`src/rtl/wq_descriptor_dispatcher.sv`:
```
// Pops work-queue entries and replays each as four DCS register writes (W0..W3, W3 = go).
// Pop to first bus word is 1 cycle; each word holds while the selected WaitRequest is high.
module wq_descriptor_dispatcher #(
  parameter logic [7:0] REG_BASE = 8'h00,
  parameter logic [4:0] OP_READ  = 5'd1,
  parameter logic [4:0] OP_WRITE = 5'd2,
  parameter int         CNT_W    = 16
) (
  input  logic             clock,
  input  logic             reset,
  input  logic             enable,
  input  logic             fifoEmpty,
  input  logic [115:0]     fifoData,
  output logic             fifoPop,
  output logic             RdDCSChipSelect_o,
  output logic             RdDCSWrite_o,
  output logic             RdDCSRead_o,
  output logic [7:0]       RdDCSAddress_o,
  output logic [31:0]      RdDCSWriteData_o,
  output logic [3:0]       RdDCSByteEnable_o,
  input  logic             RdDCSWaitRequest_i,
  output logic             WrDCSChipSelect_o,
  output logic             WrDCSWrite_o,
  output logic             WrDCSRead_o,
  output logic [7:0]       WrDCSAddress_o,
  output logic [31:0]      WrDCSWriteData_o,
  output logic [3:0]       WrDCSByteEnable_o,
  input  logic             WrDCSWaitRequest_i,
  output logic             busy,
  output logic [CNT_W-1:0] dispatchCount,
  output logic [CNT_W-1:0] dropCount
);

  typedef enum logic [2:0] {IDLE, W0, W1, W2, W3} state_t;

  state_t       state, stateNext;
  logic [110:0] entry;
  logic         toWrite;
  logic [4:0]   headOp;
  logic [2:0]   headNum;
  logic         headValid;
  logic         active, selWait, xferDone;
  logic         tryPop, dispatchDone, dropInc;
  logic [31:0]  word;
  logic [1:0]   wordIdx;
  logic [7:0]   wordAddr;
  logic         rdSel, wrSel;

  assign headOp    = fifoData[115:111];
  assign headNum   = fifoData[110:108];
  assign headValid = ((headOp == OP_READ) || (headOp == OP_WRITE)) && (headNum != 3'd0);

  assign active   = (state != IDLE);
  assign selWait  = toWrite ? WrDCSWaitRequest_i : RdDCSWaitRequest_i;
  assign xferDone = active && !selWait;

  // W3 completion re-evaluates the pop condition so entries stream without a bubble.
  always_comb begin
    stateNext    = state;
    tryPop       = 1'b0;
    fifoPop      = 1'b0;
    dispatchDone = 1'b0;
    dropInc      = 1'b0;
    case (state)
      IDLE: tryPop = 1'b1;
      W0:   if (xferDone) stateNext = W1;
      W1:   if (xferDone) stateNext = W2;
      W2:   if (xferDone) stateNext = W3;
      W3: begin
        if (xferDone) begin
          dispatchDone = 1'b1;
          stateNext    = IDLE;
          tryPop       = 1'b1;
        end
      end
      default: stateNext = IDLE;
    endcase
    if (tryPop && reset && enable && !fifoEmpty) begin
      fifoPop = 1'b1;
      if (headValid) stateNext = W0;
      else           dropInc   = 1'b1;
    end
  end

  always_ff @(posedge clock or negedge reset) begin
    if (!reset) begin
      state         <= IDLE;
      entry         <= '0;
      toWrite       <= 1'b0;
      dispatchCount <= '0;
      dropCount     <= '0;
    end else begin
      state <= stateNext;
      if (fifoPop) begin
        entry   <= fifoData[110:0];
        toWrite <= (headOp == OP_WRITE);
      end
      if (dispatchDone) dispatchCount <= dispatchCount + CNT_W'(1);
      if (dropInc)      dropCount     <= dropCount + CNT_W'(1);
    end
  end

  always_comb begin
    word    = '0;
    wordIdx = 2'd0;
    case (state)
      W0: word = entry[31:0];
      W1: begin word = entry[63:32]; wordIdx = 2'd1; end
      W2: begin word = {5'd0, entry[110:108], entry[107:100], 7'd0, entry[99:91]}; wordIdx = 2'd2; end
      W3: begin word = {5'd0, entry[90:64]}; wordIdx = 2'd3; end
      default: ;
    endcase
  end

  assign wordAddr = REG_BASE + {4'd0, wordIdx, 2'b00};
  assign rdSel    = active && !toWrite;
  assign wrSel    = active && toWrite;

  assign RdDCSChipSelect_o = rdSel;
  assign RdDCSWrite_o      = rdSel;
  assign RdDCSRead_o       = 1'b0;
  assign RdDCSAddress_o    = rdSel ? wordAddr : 8'h00;
  assign RdDCSWriteData_o  = rdSel ? word : 32'h0;
  assign RdDCSByteEnable_o = rdSel ? 4'hF : 4'h0;

  assign WrDCSChipSelect_o = wrSel;
  assign WrDCSWrite_o      = wrSel;
  assign WrDCSRead_o       = 1'b0;
  assign WrDCSAddress_o    = wrSel ? wordAddr : 8'h00;
  assign WrDCSWriteData_o  = wrSel ? word : 32'h0;
  assign WrDCSByteEnable_o = wrSel ? 4'hF : 4'h0;

  assign busy = active;

endmodule

```
`config.mk`:
```
export PLATFORM = asap7
export DESIGN_NAME = wq_descriptor_dispatcher
export DESIGN_NICKNAME = d
export VERILOG_FILES = /design/src/rtl/wq_descriptor_dispatcher.sv
export SDC_FILE = /design/constraint.sdc
export NUM_CORES = 1
export LEC_CHECK = 0
export ABC_CLOCK_PERIOD_IN_PS = 720
export BUFFER_PORTS_ARGS = -buffer_cell BUFx4_ASAP7_75t_R
export CAP_MARGIN = 20
export CORE_MARGIN = 1
export CORE_UTILIZATION = 38
export CORNER = WC
export CTS_BUF_LIST = BUFx8_ASAP7_75t_R
export CTS_CLUSTER_SIZE = 8
export DETAILED_ROUTE_END_ITERATION = 10
export PLACE_DENSITY = 0.67
export SLEW_MARGIN = 30
export SYNTH_ARGS = -nofsm -noshare
export SYNTH_HDL_FRONTEND = slang
export SYNTH_SLANG_ARGS = --single-unit
```
`constraint.sdc`:
```
# times in ps, capacitances in fF
create_clock -name clock -period 720 [get_ports clock]
set_clock_uncertainty 10 [all_clocks]
set_input_delay 108 -clock clock [delete_from_list [all_inputs] [get_ports clock]]
set_output_delay 108 -clock clock [all_outputs]
set_load 0.5 [all_outputs]
```
Word-level counts from Yosys, hierarchy flattened
Cells that the tools add are included.

storage, ports and cells
  output and inout port bits = 128
  input bits = 122
  register bits = 147
  word-level logic and storage cells = 49

cells by class
  equal/unequal tests = 6
  multiplexer cells = 22
  $add $sub $neg = 2
  reduce and logical (&&, ||, !) cells = 14

operators with widths
  operator                                                               number
  32-bit case mux with 4 select lines                                    1
  32-bit two-way mux                                                     2
  16-bit by 1-bit adder with 16-bit output, second input constant        2
  3-bit two-way mux                                                      6
  4-bit two-way mux                                                      4
  3-bit case mux with 5 select lines                                     1
  1-bit logical AND                                                      7
  3-bit by 2-bit equality test with 1-bit output, second input constant  2
  1-bit two-way mux                                                      6
  2-bit case mux with 3 select lines                                     1
  3-bit nonzero test                                                     2
  5-bit by 1-bit equality test with 1-bit output, second input constant  1
  5-bit by 2-bit equality test with 1-bit output, second input constant  1
  3-bit by 1-bit equality test with 1-bit output, second input constant  1
  3-bit equality test, second input constant                             1
  1-bit logical NOT                                                      3
  3-bit logical NOT                                                      1
  1-bit case mux with 2 select lines                                     1
  1-bit logical OR                                                       1

Depth between registers and ports, before layout
Gate-level depths: netlist of the first run.

  depth in word-level cells = 9
  gate-level depth with buffers = 10
  gate-level depth less buffers = 6

Worst setup path before layout of the first run
No wires, ideal clock.

  kind = reg2out
  from = register state[2]
  to = output port RdDCSWriteData_o[17]
  arrival time = 415.3 ps
  stages on the path, launching flop included = 9
  data required time = 602.0 ps
  setup slack = 186.7 ps
  path buffers = 3
  cell sequence = DFFASRHQNx1 -> BUFx2 -> INVx1 -> BUFx2 -> OR3x1 -> BUFx2 -> OA22x2 -> OA211x2 -> NOR2x1

between the ends
  cells in the longest elaborated chain, start to end = 3
  elaborated cells between the ends (all ways) = 8
  those cells by class = eq/ne (4); mux (2); reduce/logical (2)

RTL lines
  what                                                                             line      RTL
  from (decl)                                                                      36        state_t state, stateNext;
  from (signal assigned)                                                           93        state <= stateNext;
  3-bit equality test (tied with other cells)                                      106       case (state)
  32-bit case mux with 4 select lines / 1-bit logical AND (equally long branches)  106, 116
  32-bit two-way mux *                                                             123       assign RdDCSWriteData_o = rdSel ? word : 32'h0;
  to (decl)                                                                        19        output logic [31:0] RdDCSWriteData_o,

Every way passes the cells marked *; elsewhere a longest branch is shown, timed or not.

Final worst setup path of the first run
  from = register state[2]
  to = output port RdDCSWriteData_o[4]

The elaborated chain is that of the path after synthesis.

==> flow_summary.ini, run 1 <==
[critical_path]
cp.arrival_ps = 573
reg2reg_to = entry[66]
required_ps = 602
reg2reg_slack_ps = 129
r2r-start = state[1]
r2r_cells = 7
crit_path_end_kind = output pin
cp_max_fo = 12
critPathLaunchType = flip-flop
setup.worst_path.class = reg2out

[hold_path]
hold_class = in2async

[drt]
vias = 8197
wl_m2_um = 1090
viasPerCell = 6.61
finalWirelength_um = 2760
drt-pass1-iter-count = 4
routed-wl-m3_um = 1210
drcViolationCount = 0
wl_m4_um = 305
drtIter0Drc = 240
ant_nets = 0
wl_per_cell_um = 2.23

[clock_tree]
clock_latency_ps = 92
cts_tree = built
clock-root-buffer = BUFx8
cts_buffers = 17
htree_levels = 4
cts.path.max_buffers = 2
cts.clk_slew.worst_paths_ps = 27
cts.sinks = 147

[logic_synthesis]
ys_top_cells_by_count = 169 x NOR2x1, 147 x DFFASRHQNx1, 117 x AO21x1
synth_cell_types = 33
avgSynthCellArea_sq_um = 0.151
yosysSeqAreaShare_pct = 50.4
syn_inst = 731
yosysWarnings = 1
synth_most_common_cell = NOR2x1
synth_area_leader_cell = DFFASRHQNx1
synth_flop_cell = DFFASRHQNx1
synth_area_leaders = DFFASRHQNx1 50%, NOR2x1 13%, AO21x1 9.3%
ys_seq_elements = 147
synth_top_area_share_pct = 50.4
async_flop_share_pct = 100
syn_area_sq_um = 111

[sta]
fin_ws_ps = 29.3
timing.fmax_ghz = 1.45
slew_headroom_pct = 40.0
setup_tns_ps = 0
fin_crit_ps = 691
finalHoldViolations = 0
setup_viol = 0
tightest_slew_ps = 192
final_max_slew_viol_count = 0
rsz0062_at_grt = false
fin_crit_sh_pct = 95.9

[status]
status = complete, no violations

[placed_design]
pre_cts_ws_ps = 115
gp_congestion = 0.558
dpl.hpwl_um = 2060
numPortBuffers = 235

[power]
leakagePower_nw = 1660
power_mw = 0.926
ir_drop_mv = 2.21
power_density_mw_per_mm2 = 6250

[global_route]
grt-ovfl-total = 0
use_m4_pct = 3.74
grtUsagem3_pct = 16.5
grt_max_degree = 43
grt_pass1_wl_um = 4150
gr-usage-all-layers_pct = 9.14
grt_use_m2_pct = 21.4
grt-busiest-layer = M2
grt_pass1_vias = 7534

[finish]
nets = 1225
post-route-util_pct = 52.0
drive_gt1_share_pct = 36.1
syn2layout_area_growth_pct = 33.9
antenna_cells = 0

[floorplan]
core_sq_um = 285
initial_core_util_pct = 38.8
die_area_sq_um = 363
die_y_um = 19.1
core.rowCount = 62
die_w_um = 19.1
num_io_pins = 250

[run]
drv_cap = 0
## power breakdown
part	switching, mW	leakage [nW]	internal, mW	total, mW
Clock	0.0804	77.1	0.0712	0.152
Combinational	0.171	1230	0.239	0.412
Sequential	0.0636	346	0.299	0.363
Total	0.315	1660	0.609	0.926
## placed cells by master, fill, tap and decap left out, types with 4 or more instances in the layout
master and n:
DFFASRHQNx1 147, AOI21x1 5, INVx5 4, BUFx3 9, TIEHIx1 147, OA211x2 12, OA22x2 34, BUFx5 5
OAI22x1 5, XNOR2x2 21, OAI21x1 4, OR5x1 4, OA222x2 8, BUFx8 17, OR2x2 8, OR4x1 14
BUFx4 234, BUFx2 12, AND2x2 12, INVx3 4, TIELOx1 14, NAND2x1 7, OR3x1 23, XNOR2x1 6
AO21x1 115, AND3x1 7, NOR2x1 169, INVx1 43
## flip-flops by register name, summed over array words and instances, names as in the netlist
register	cells
dispatchCount	16
state	3
toWrite	1
entry	111
dropCount	16
## worst max-delay path, cell delays in order (launching register included)
cell         delay (ps)
DFFASRHQNx1          87
INVx1                61
OR3x2                94
BUFx6f               42
BUFx3                36
OA22x2               39
OA211x2              62
NOR2x1               20
BUFx4                38
## how the worst max path moves through the flow
stage,cells past startpoint,from,to
finish,8,state[2],RdDCSWriteData_o[4]
global route,8,state[2],RdDCSWriteData_o[1]
CTS,6,state[2],WrDCSWriteData_o[26]
detailed placement,6,state[2],WrDCSWriteData_o[26]
global placement,6,state[2],WrDCSWriteData_o[26]
floorplan,8,state[2],RdDCSWriteData_o[17]
## final cells by class
class / instances / area (sq um)
tie: 161 / 7.04
tap: 124 / 3.62
sequential: 147 / 55.7
timing repair buffer: 267 / 27.6
fill: 1505 / 137
clock buffer: 17 / 2.97
clock inverter: 15 / 1.95
multi-input combinational: 466 / 47.2
inverter: 43 / 1.97
## timing repair
item,4_1_cts,5_1_grt
resized for setup,0,1
endpoints found under the hold margin,0,9
setup buffers,0,4
hold buffers,0,1
endpoints found under the setup margin,0,10
## logic make-up (layout without fill, tap and decap cells)
group                     after synthesis  after routing  share of synthesized area [%]
buffers and inverters                 116            342                           6.87
DFF                                   147            147                           50.4
other                                   2            161                         0.0791
xor gates and xnor gates               28             28                           4.14
AOI/OAI and AO/OA                     190            190                           18.5
and+or+nand+nor                       248            248                           20.0
## through the flow
stage	std cells	hold WS, ps	area, sq um
CTS	1231	0.914	147
finish	1240	26.8	148
detailed placement	1199	91.4	142
global route	1240	24.5	148
floorplan	890	69.8	118
global placement	1194	90.5	141
## per-layer routing
layer	vias up	part of all wire, %
M5	2	5.8
M6	0	0
M3	579	44
M4	145	11
M7	-	0
M1	3001	-
M2	4470	39
(Power assumes the default switching activity.)
==> inputs of run 2 (changes only) <==
--- a/config.mk
+++ b/config.mk
@@ -5,6 +5,7 @@
 export SDC_FILE = /design/constraint.sdc
 export NUM_CORES = 1
 export LEC_CHECK = 0
+export ABC_AREA = 1
 export ABC_CLOCK_PERIOD_IN_PS = 720
 export BUFFER_PORTS_ARGS = -buffer_cell BUFx4_ASAP7_75t_R
 export CAP_MARGIN = 20
==> flow_summary.ini, run 2 <==
[status]
status = complete, no violations

[power]
power_density_mw_per_mm2 = 5580
leakagePower_nw = 1860
ir_drop_mv = 1.73
power_mw = 0.899

[drt]
finalWirelength_um = 3150
routed-wl-m3_um = 1450
ant_nets = 0
drtIter0Drc = 179
wl_per_cell_um = 2.22
drt-pass1-iter-count = 4
wl_m4_um = 313
vias = 9407
drcViolationCount = 0
viasPerCell = 6.62
wl_m2_um = 1200

[clock_tree]
clock_latency_ps = 93
cts_resized = 0
cts_setup_buffers = 0
cts.path.max_buffers = 2
cts_buffers = 17
htree_levels = 4
clock-root-buffer = BUFx8
cts_tree = built
cts_hold_buf = 0
cts.sinks = 147
cts.clk_slew.worst_paths_ps = 25

[finish]
largest_reg_flops = 111
syn2layout_area_growth_pct = 28.4
top_register = entry
antenna_cells = 0
drive_gt1_share_pct = 27.8
final_common_cell = BUFx4
post-route-util_pct = 49.1
instances_no_fill = 1420
top_regs = entry: 111 flops, dispatchCount: 16 flops, dropCount: 16 flops
nets = 1395
mostFrequentLayoutCells = 234 x BUFx4, 156 x INVx1, 147 x DFFASRHQNx1, 147 x TIEHIx1, 116 x AO21x1

[logic_synthesis]
avgSynthCellArea_sq_um = 0.136
synth_cell_types = 26
ys_seq_elements = 147
syn_area_sq_um = 126
synth_top_area_share_pct = 44.4
yosysSeqAreaShare_pct = 44.4
ys_top_cells_by_count = 156 x INVx1, 147 x DFFASRHQNx1, 116 x AO21x1
synth_area_leaders = DFFASRHQNx1 44%, AO21x1 8.1%, AND3x1 7.8%
synth_area_leader_cell = DFFASRHQNx1
synth_flop_cell = DFFASRHQNx1
synth_most_common_cell = INVx1
yosysWarnings = 1
async_flop_share_pct = 100
syn_inst = 926

[critical_path]
critPathLaunchType = flip-flop
r2r-start = toWrite
path_cells = INVx1, NAND2x1, INVx2, BUFx3, AOI22x1, AOI21x1, BUFx4
required_ps = 602
reg2reg_to = entry[34]
r2r_cells = 8
cp_slowest_cell = DFFASRHQNx1
reg2reg_slack_ps = 192
cp_max_fo = 26
crit_path_end_kind = output pin
slowest_delay_ps = 118
setup.worst_path.class = reg2out
cp.arrival_ps = 555

[sta]
fin_crit_sh_pct = 93.5
timing.fmax_ghz = 1.49
tightest_slew_ps = 203
fin_crit_ps = 673
rsz0062_at_grt = false
finalHoldViolations = 0
setup_tns_ps = 0
setup_viol = 0
final_max_slew_viol_count = 0
slew_headroom_pct = 36.4

[floorplan]
die_area_sq_um = 407
core.rowCount = 67
die_w_um = 20.2
num_io_pins = 250
initial_core_util_pct = 38.2
core_sq_um = 328
die_y_um = 20.2

[placed_design]
numPortBuffers = 235
dpl.hpwl_um = 2310
gp_congestion = 0.574
placed_cells = 1383

[global_route]
grt_pass1_vias = 8624
use_m4_pct = 3.40
grt_max_degree = 107
grt_pass1_wl_um = 4740
grt-ovfl-total = 0
grt_use_m2_pct = 21.2
grtUsagem3_pct = 17.4
grt-busiest-layer = M2
gr-usage-all-layers_pct = 9.32

[hold_path]
hold_class = in2async

[run]
drv_cap = 0
-- run 2: changes by cell type in the layout (fill, tap and decap cells not counted), moves of 26 or more --
cell	previous run	this run
AND3x1	7	112
AOI21x1	5	47
NOR2x1	169	48
NAND2x1	7	33
OAI21x1	4	35
INVx1	43	156
AOI22x1	0	47
OA22x2	34	0
-- run 2: power breakdown --
part / leakage, nW / internal (mW) / switching (mW) / total [mW]
Sequential: 332 / 0.292 / 0.0350 / 0.328
Combinational: 1440 / 0.192 / 0.224 / 0.418
Clock: 81.6 / 0.0793 / 0.0736 / 0.153
Total: 1860 / 0.564 / 0.333 / 0.899
-- run 2: how the worst max path moves through the flow --
stage / to / slack, ps / depth (start not counted) / from
CTS: WrDCSWriteData_o[18] / 47 / 7 / state[2]
floorplan: RdDCSWriteData_o[10] / 244 / 7 / state[2]
finish: RdDCSWriteData_o[5] / 47 / 7 / state[2]
global route: RdDCSWriteData_o[23] / 23 / 7 / state[2]
global placement: RdDCSWriteData_o[0] / 159 / 7 / state[2]
detailed placement: WrDCSWriteData_o[18] / 149 / 7 / state[2]
-- run 2: layout make-up --
cell class	instances	area [sq um]
clock inverter	12	0.991
multi-input combinational	528	55.1
fill	1753	167
clock buffer	20	3.50
timing repair buffer	257	27.7
tap	134	3.91
sequential	147	55.7
tie	161	7.04
inverter	161	7.17
-- run 2: through the flow --
stage	hold slack, ps	setup slack, ps	area, sq um
after CTS	0.666	47.3	160
after global placement	84.3	159	154
after floorplan	69.8	244	132
final	23.2	46.8	161
after global routing	19.5	23.3	161
after detailed placement	86.9	149	156
-- run 2: logic make-up after synthesis --
| kind of cell | synth area share (%) |
|---|---|
| AO/OA/AOI/OAI | 22.7 |
| XOR/XNOR | 3.32 |
| buffers and inverters | 11.6 |
| AND/OR/NAND/NOR | 17.9 |
| flip-flops | 44.4 |
| other | 0.0697 |
-- run 2: critical path: cells and delay by family (launching register included) --
family          cells  cell delay (ps)
compound gates      2               72
simple gates        1               38
flops               1              118
buf+inv             4              219
-- run 2: layer usage --
metal  up-vias  share of wire, %
M1        3519                 -
M2        5154                38
M3         583                46
M4         151               9.9
M5           0               6.0
M6           0                 0
M7           -                 0
==> inputs of run 3 (changes only) <==
--- a/config.mk
+++ b/config.mk
@@ -10,12 +10,12 @@
 export BUFFER_PORTS_ARGS = -buffer_cell BUFx4_ASAP7_75t_R
 export CAP_MARGIN = 20
 export CORE_MARGIN = 1
-export CORE_UTILIZATION = 38
+export CORE_UTILIZATION = 60
 export CORNER = WC
 export CTS_BUF_LIST = BUFx8_ASAP7_75t_R
 export CTS_CLUSTER_SIZE = 8
 export DETAILED_ROUTE_END_ITERATION = 10
-export PLACE_DENSITY = 0.67
+export PLACE_DENSITY = 0.94
 export SLEW_MARGIN = 30
 export SYNTH_ARGS = -nofsm -noshare
 export SYNTH_HDL_FRONTEND = slang
==> flow_summary.ini, run 3 (same netlist as run 2, synthesis figures left out) <==
[placed_design]
pre_cts_ws_ps = 85.5
gp_congestion = 0.577
placed_cells = 1355
placed_area_sq_um = 155
numPortBuffers = 235
dpl.hpwl_um = 2230

[critical_path]
critPathLaunchType = flip-flop
required_ps = 602
setup.worst_path.class = reg2out
r2r-start = toWrite
cp_max_fo = 21
crit_path_end_kind = output pin
cp.arrival_ps = 571
cp-startpoint = state[2]

[sta]
tightest_slew_ps = 200
fin_ws_ps = 30.5
final_max_slew_viol_count = 0
timing.fmax_ghz = 1.45
slew_headroom_pct = 37.5
setup_viol = 0
fin_crit_sh_pct = 95.8
hold_slack_ps = 2.56
finalHoldViolations = 0
rsz0062_at_grt = false
fin_crit_ps = 689
setup_tns_ps = 0

[clock_tree]
cts_tree = built
cts_resized = 0
htree_levels = 4
cts.path.max_buffers = 2
cts_hold_buf = 0
cts_buffers = 17
cts.clk_slew.worst_paths_ps = 24
clock-root-buffer = BUFx8
cts.sinks = 147
cts_setup_buffers = 0
clock_latency_ps = 91

[finish]
top_regs = entry: 111 flops, dispatchCount: 16 flops, dropCount: 16 flops
antenna_cells = 0
final_cell_area_sq_um = 159
post-route-util_pct = 77.3
largest_reg_flops = 111
top_register = entry
final_common_cell = BUFx4
drive_gt1_share_pct = 27.5
instances_no_fill = 1388
syn2layout_area_growth_pct = 27.1
mostFrequentLayoutCells = 234 x BUFx4, 156 x INVx1, 147 x DFFASRHQNx1, 147 x TIEHIx1, 116 x AO21x1
nets = 1392

[drt]
finalWirelength_um = 3010
ant_nets = 0
drcViolationCount = 0
drt-pass1-iter-count = 4
viasPerCell = 6.99
wl_per_cell_um = 2.16
drtIter0Drc = 275
vias = 9698

[global_route]
grt_pass1_wl_um = 4620
grt-ovfl-total = 0
grt_pass1_vias = 9037
grt_max_degree = 77
gr-usage-all-layers_pct = 13.5

[power]
p_int_mw = 0.559
sw_frac_of_total_pct = 37.4
p_sw_mw = 0.335
p_comb_share_pct = 46.6
leakagePower_nw = 1840
power_frac_clock_pct = 16.7
power_mw = 0.897
power_density_mw_per_mm2 = 5620
seq_power_share_pct = 36.8
ir_drop_mv = 2.27

[floorplan]
die_w_um = 16.5
die_area_sq_um = 271
die_y_um = 16.5
core_sq_um = 206
core.rowCount = 53
initial_core_util_pct = 60.8
num_io_pins = 250

[run]
drv_cap = 0

[hold_path]
hold_class = in2async

[status]
status = complete, no violations
run 3: cell count changes in the layout (fill, tap and decap cells not counted), sizes merged:
cell,before,now
BUF,277,273
run 3: final cells by class:
cell class	count	area (sq um)
Tap cell	106	3.09
Clock inverter	12	1.02
Timing Repair Buffer	254	27.0
Sequential cell	147	55.7
Multi-Input combinational cell	528	55.1
Fill cell	976	46.8
Inverter	161	7.19
Tie cell	161	7.04
Clock buffer	19	3.32
run 3: final timing paths:
path	end	slack, ps	cells after the start
setup / recovery	WrDCSWriteData_o[8]	31	7
hold / removal	entry[72]	3	1
setup reg to reg	dropCount[9]	173	7
hold reg to reg	dispatchCount[12]	84	1
max in group asynchronous	entry[35]	500	3
min in group clock	entry[10]	50	2
run 3: power groups by stage:
stage               registers, mW  logic [mW]  clock network, mW
floorplan                   0.326       0.312                  0
global placement            0.331       0.403                  0
detailed placement          0.334       0.413                  0
CTS                         0.330       0.415              0.150
global route                0.333       0.436              0.156
finish                      0.330       0.417              0.149
run 3: worst max-delay path, stage by stage, from the launching register on:
cell         delay [ps]
DFFASRHQNx1         112
INVx1                44
NAND2x1              55
INVx3                68
BUFx2                80
AOI22x1              40
AOI21x1              23
BUFx4                50
run 3: routing by layer:
metal	global-route usage [%]	up-vias	routed length, um
M7	0	-	0
M6	0	0	0
M5	3.92	0	146
M4	5.86	157	504
M3	27.6	904	1480
M2	29.4	5125	871
M1	-	3512	-
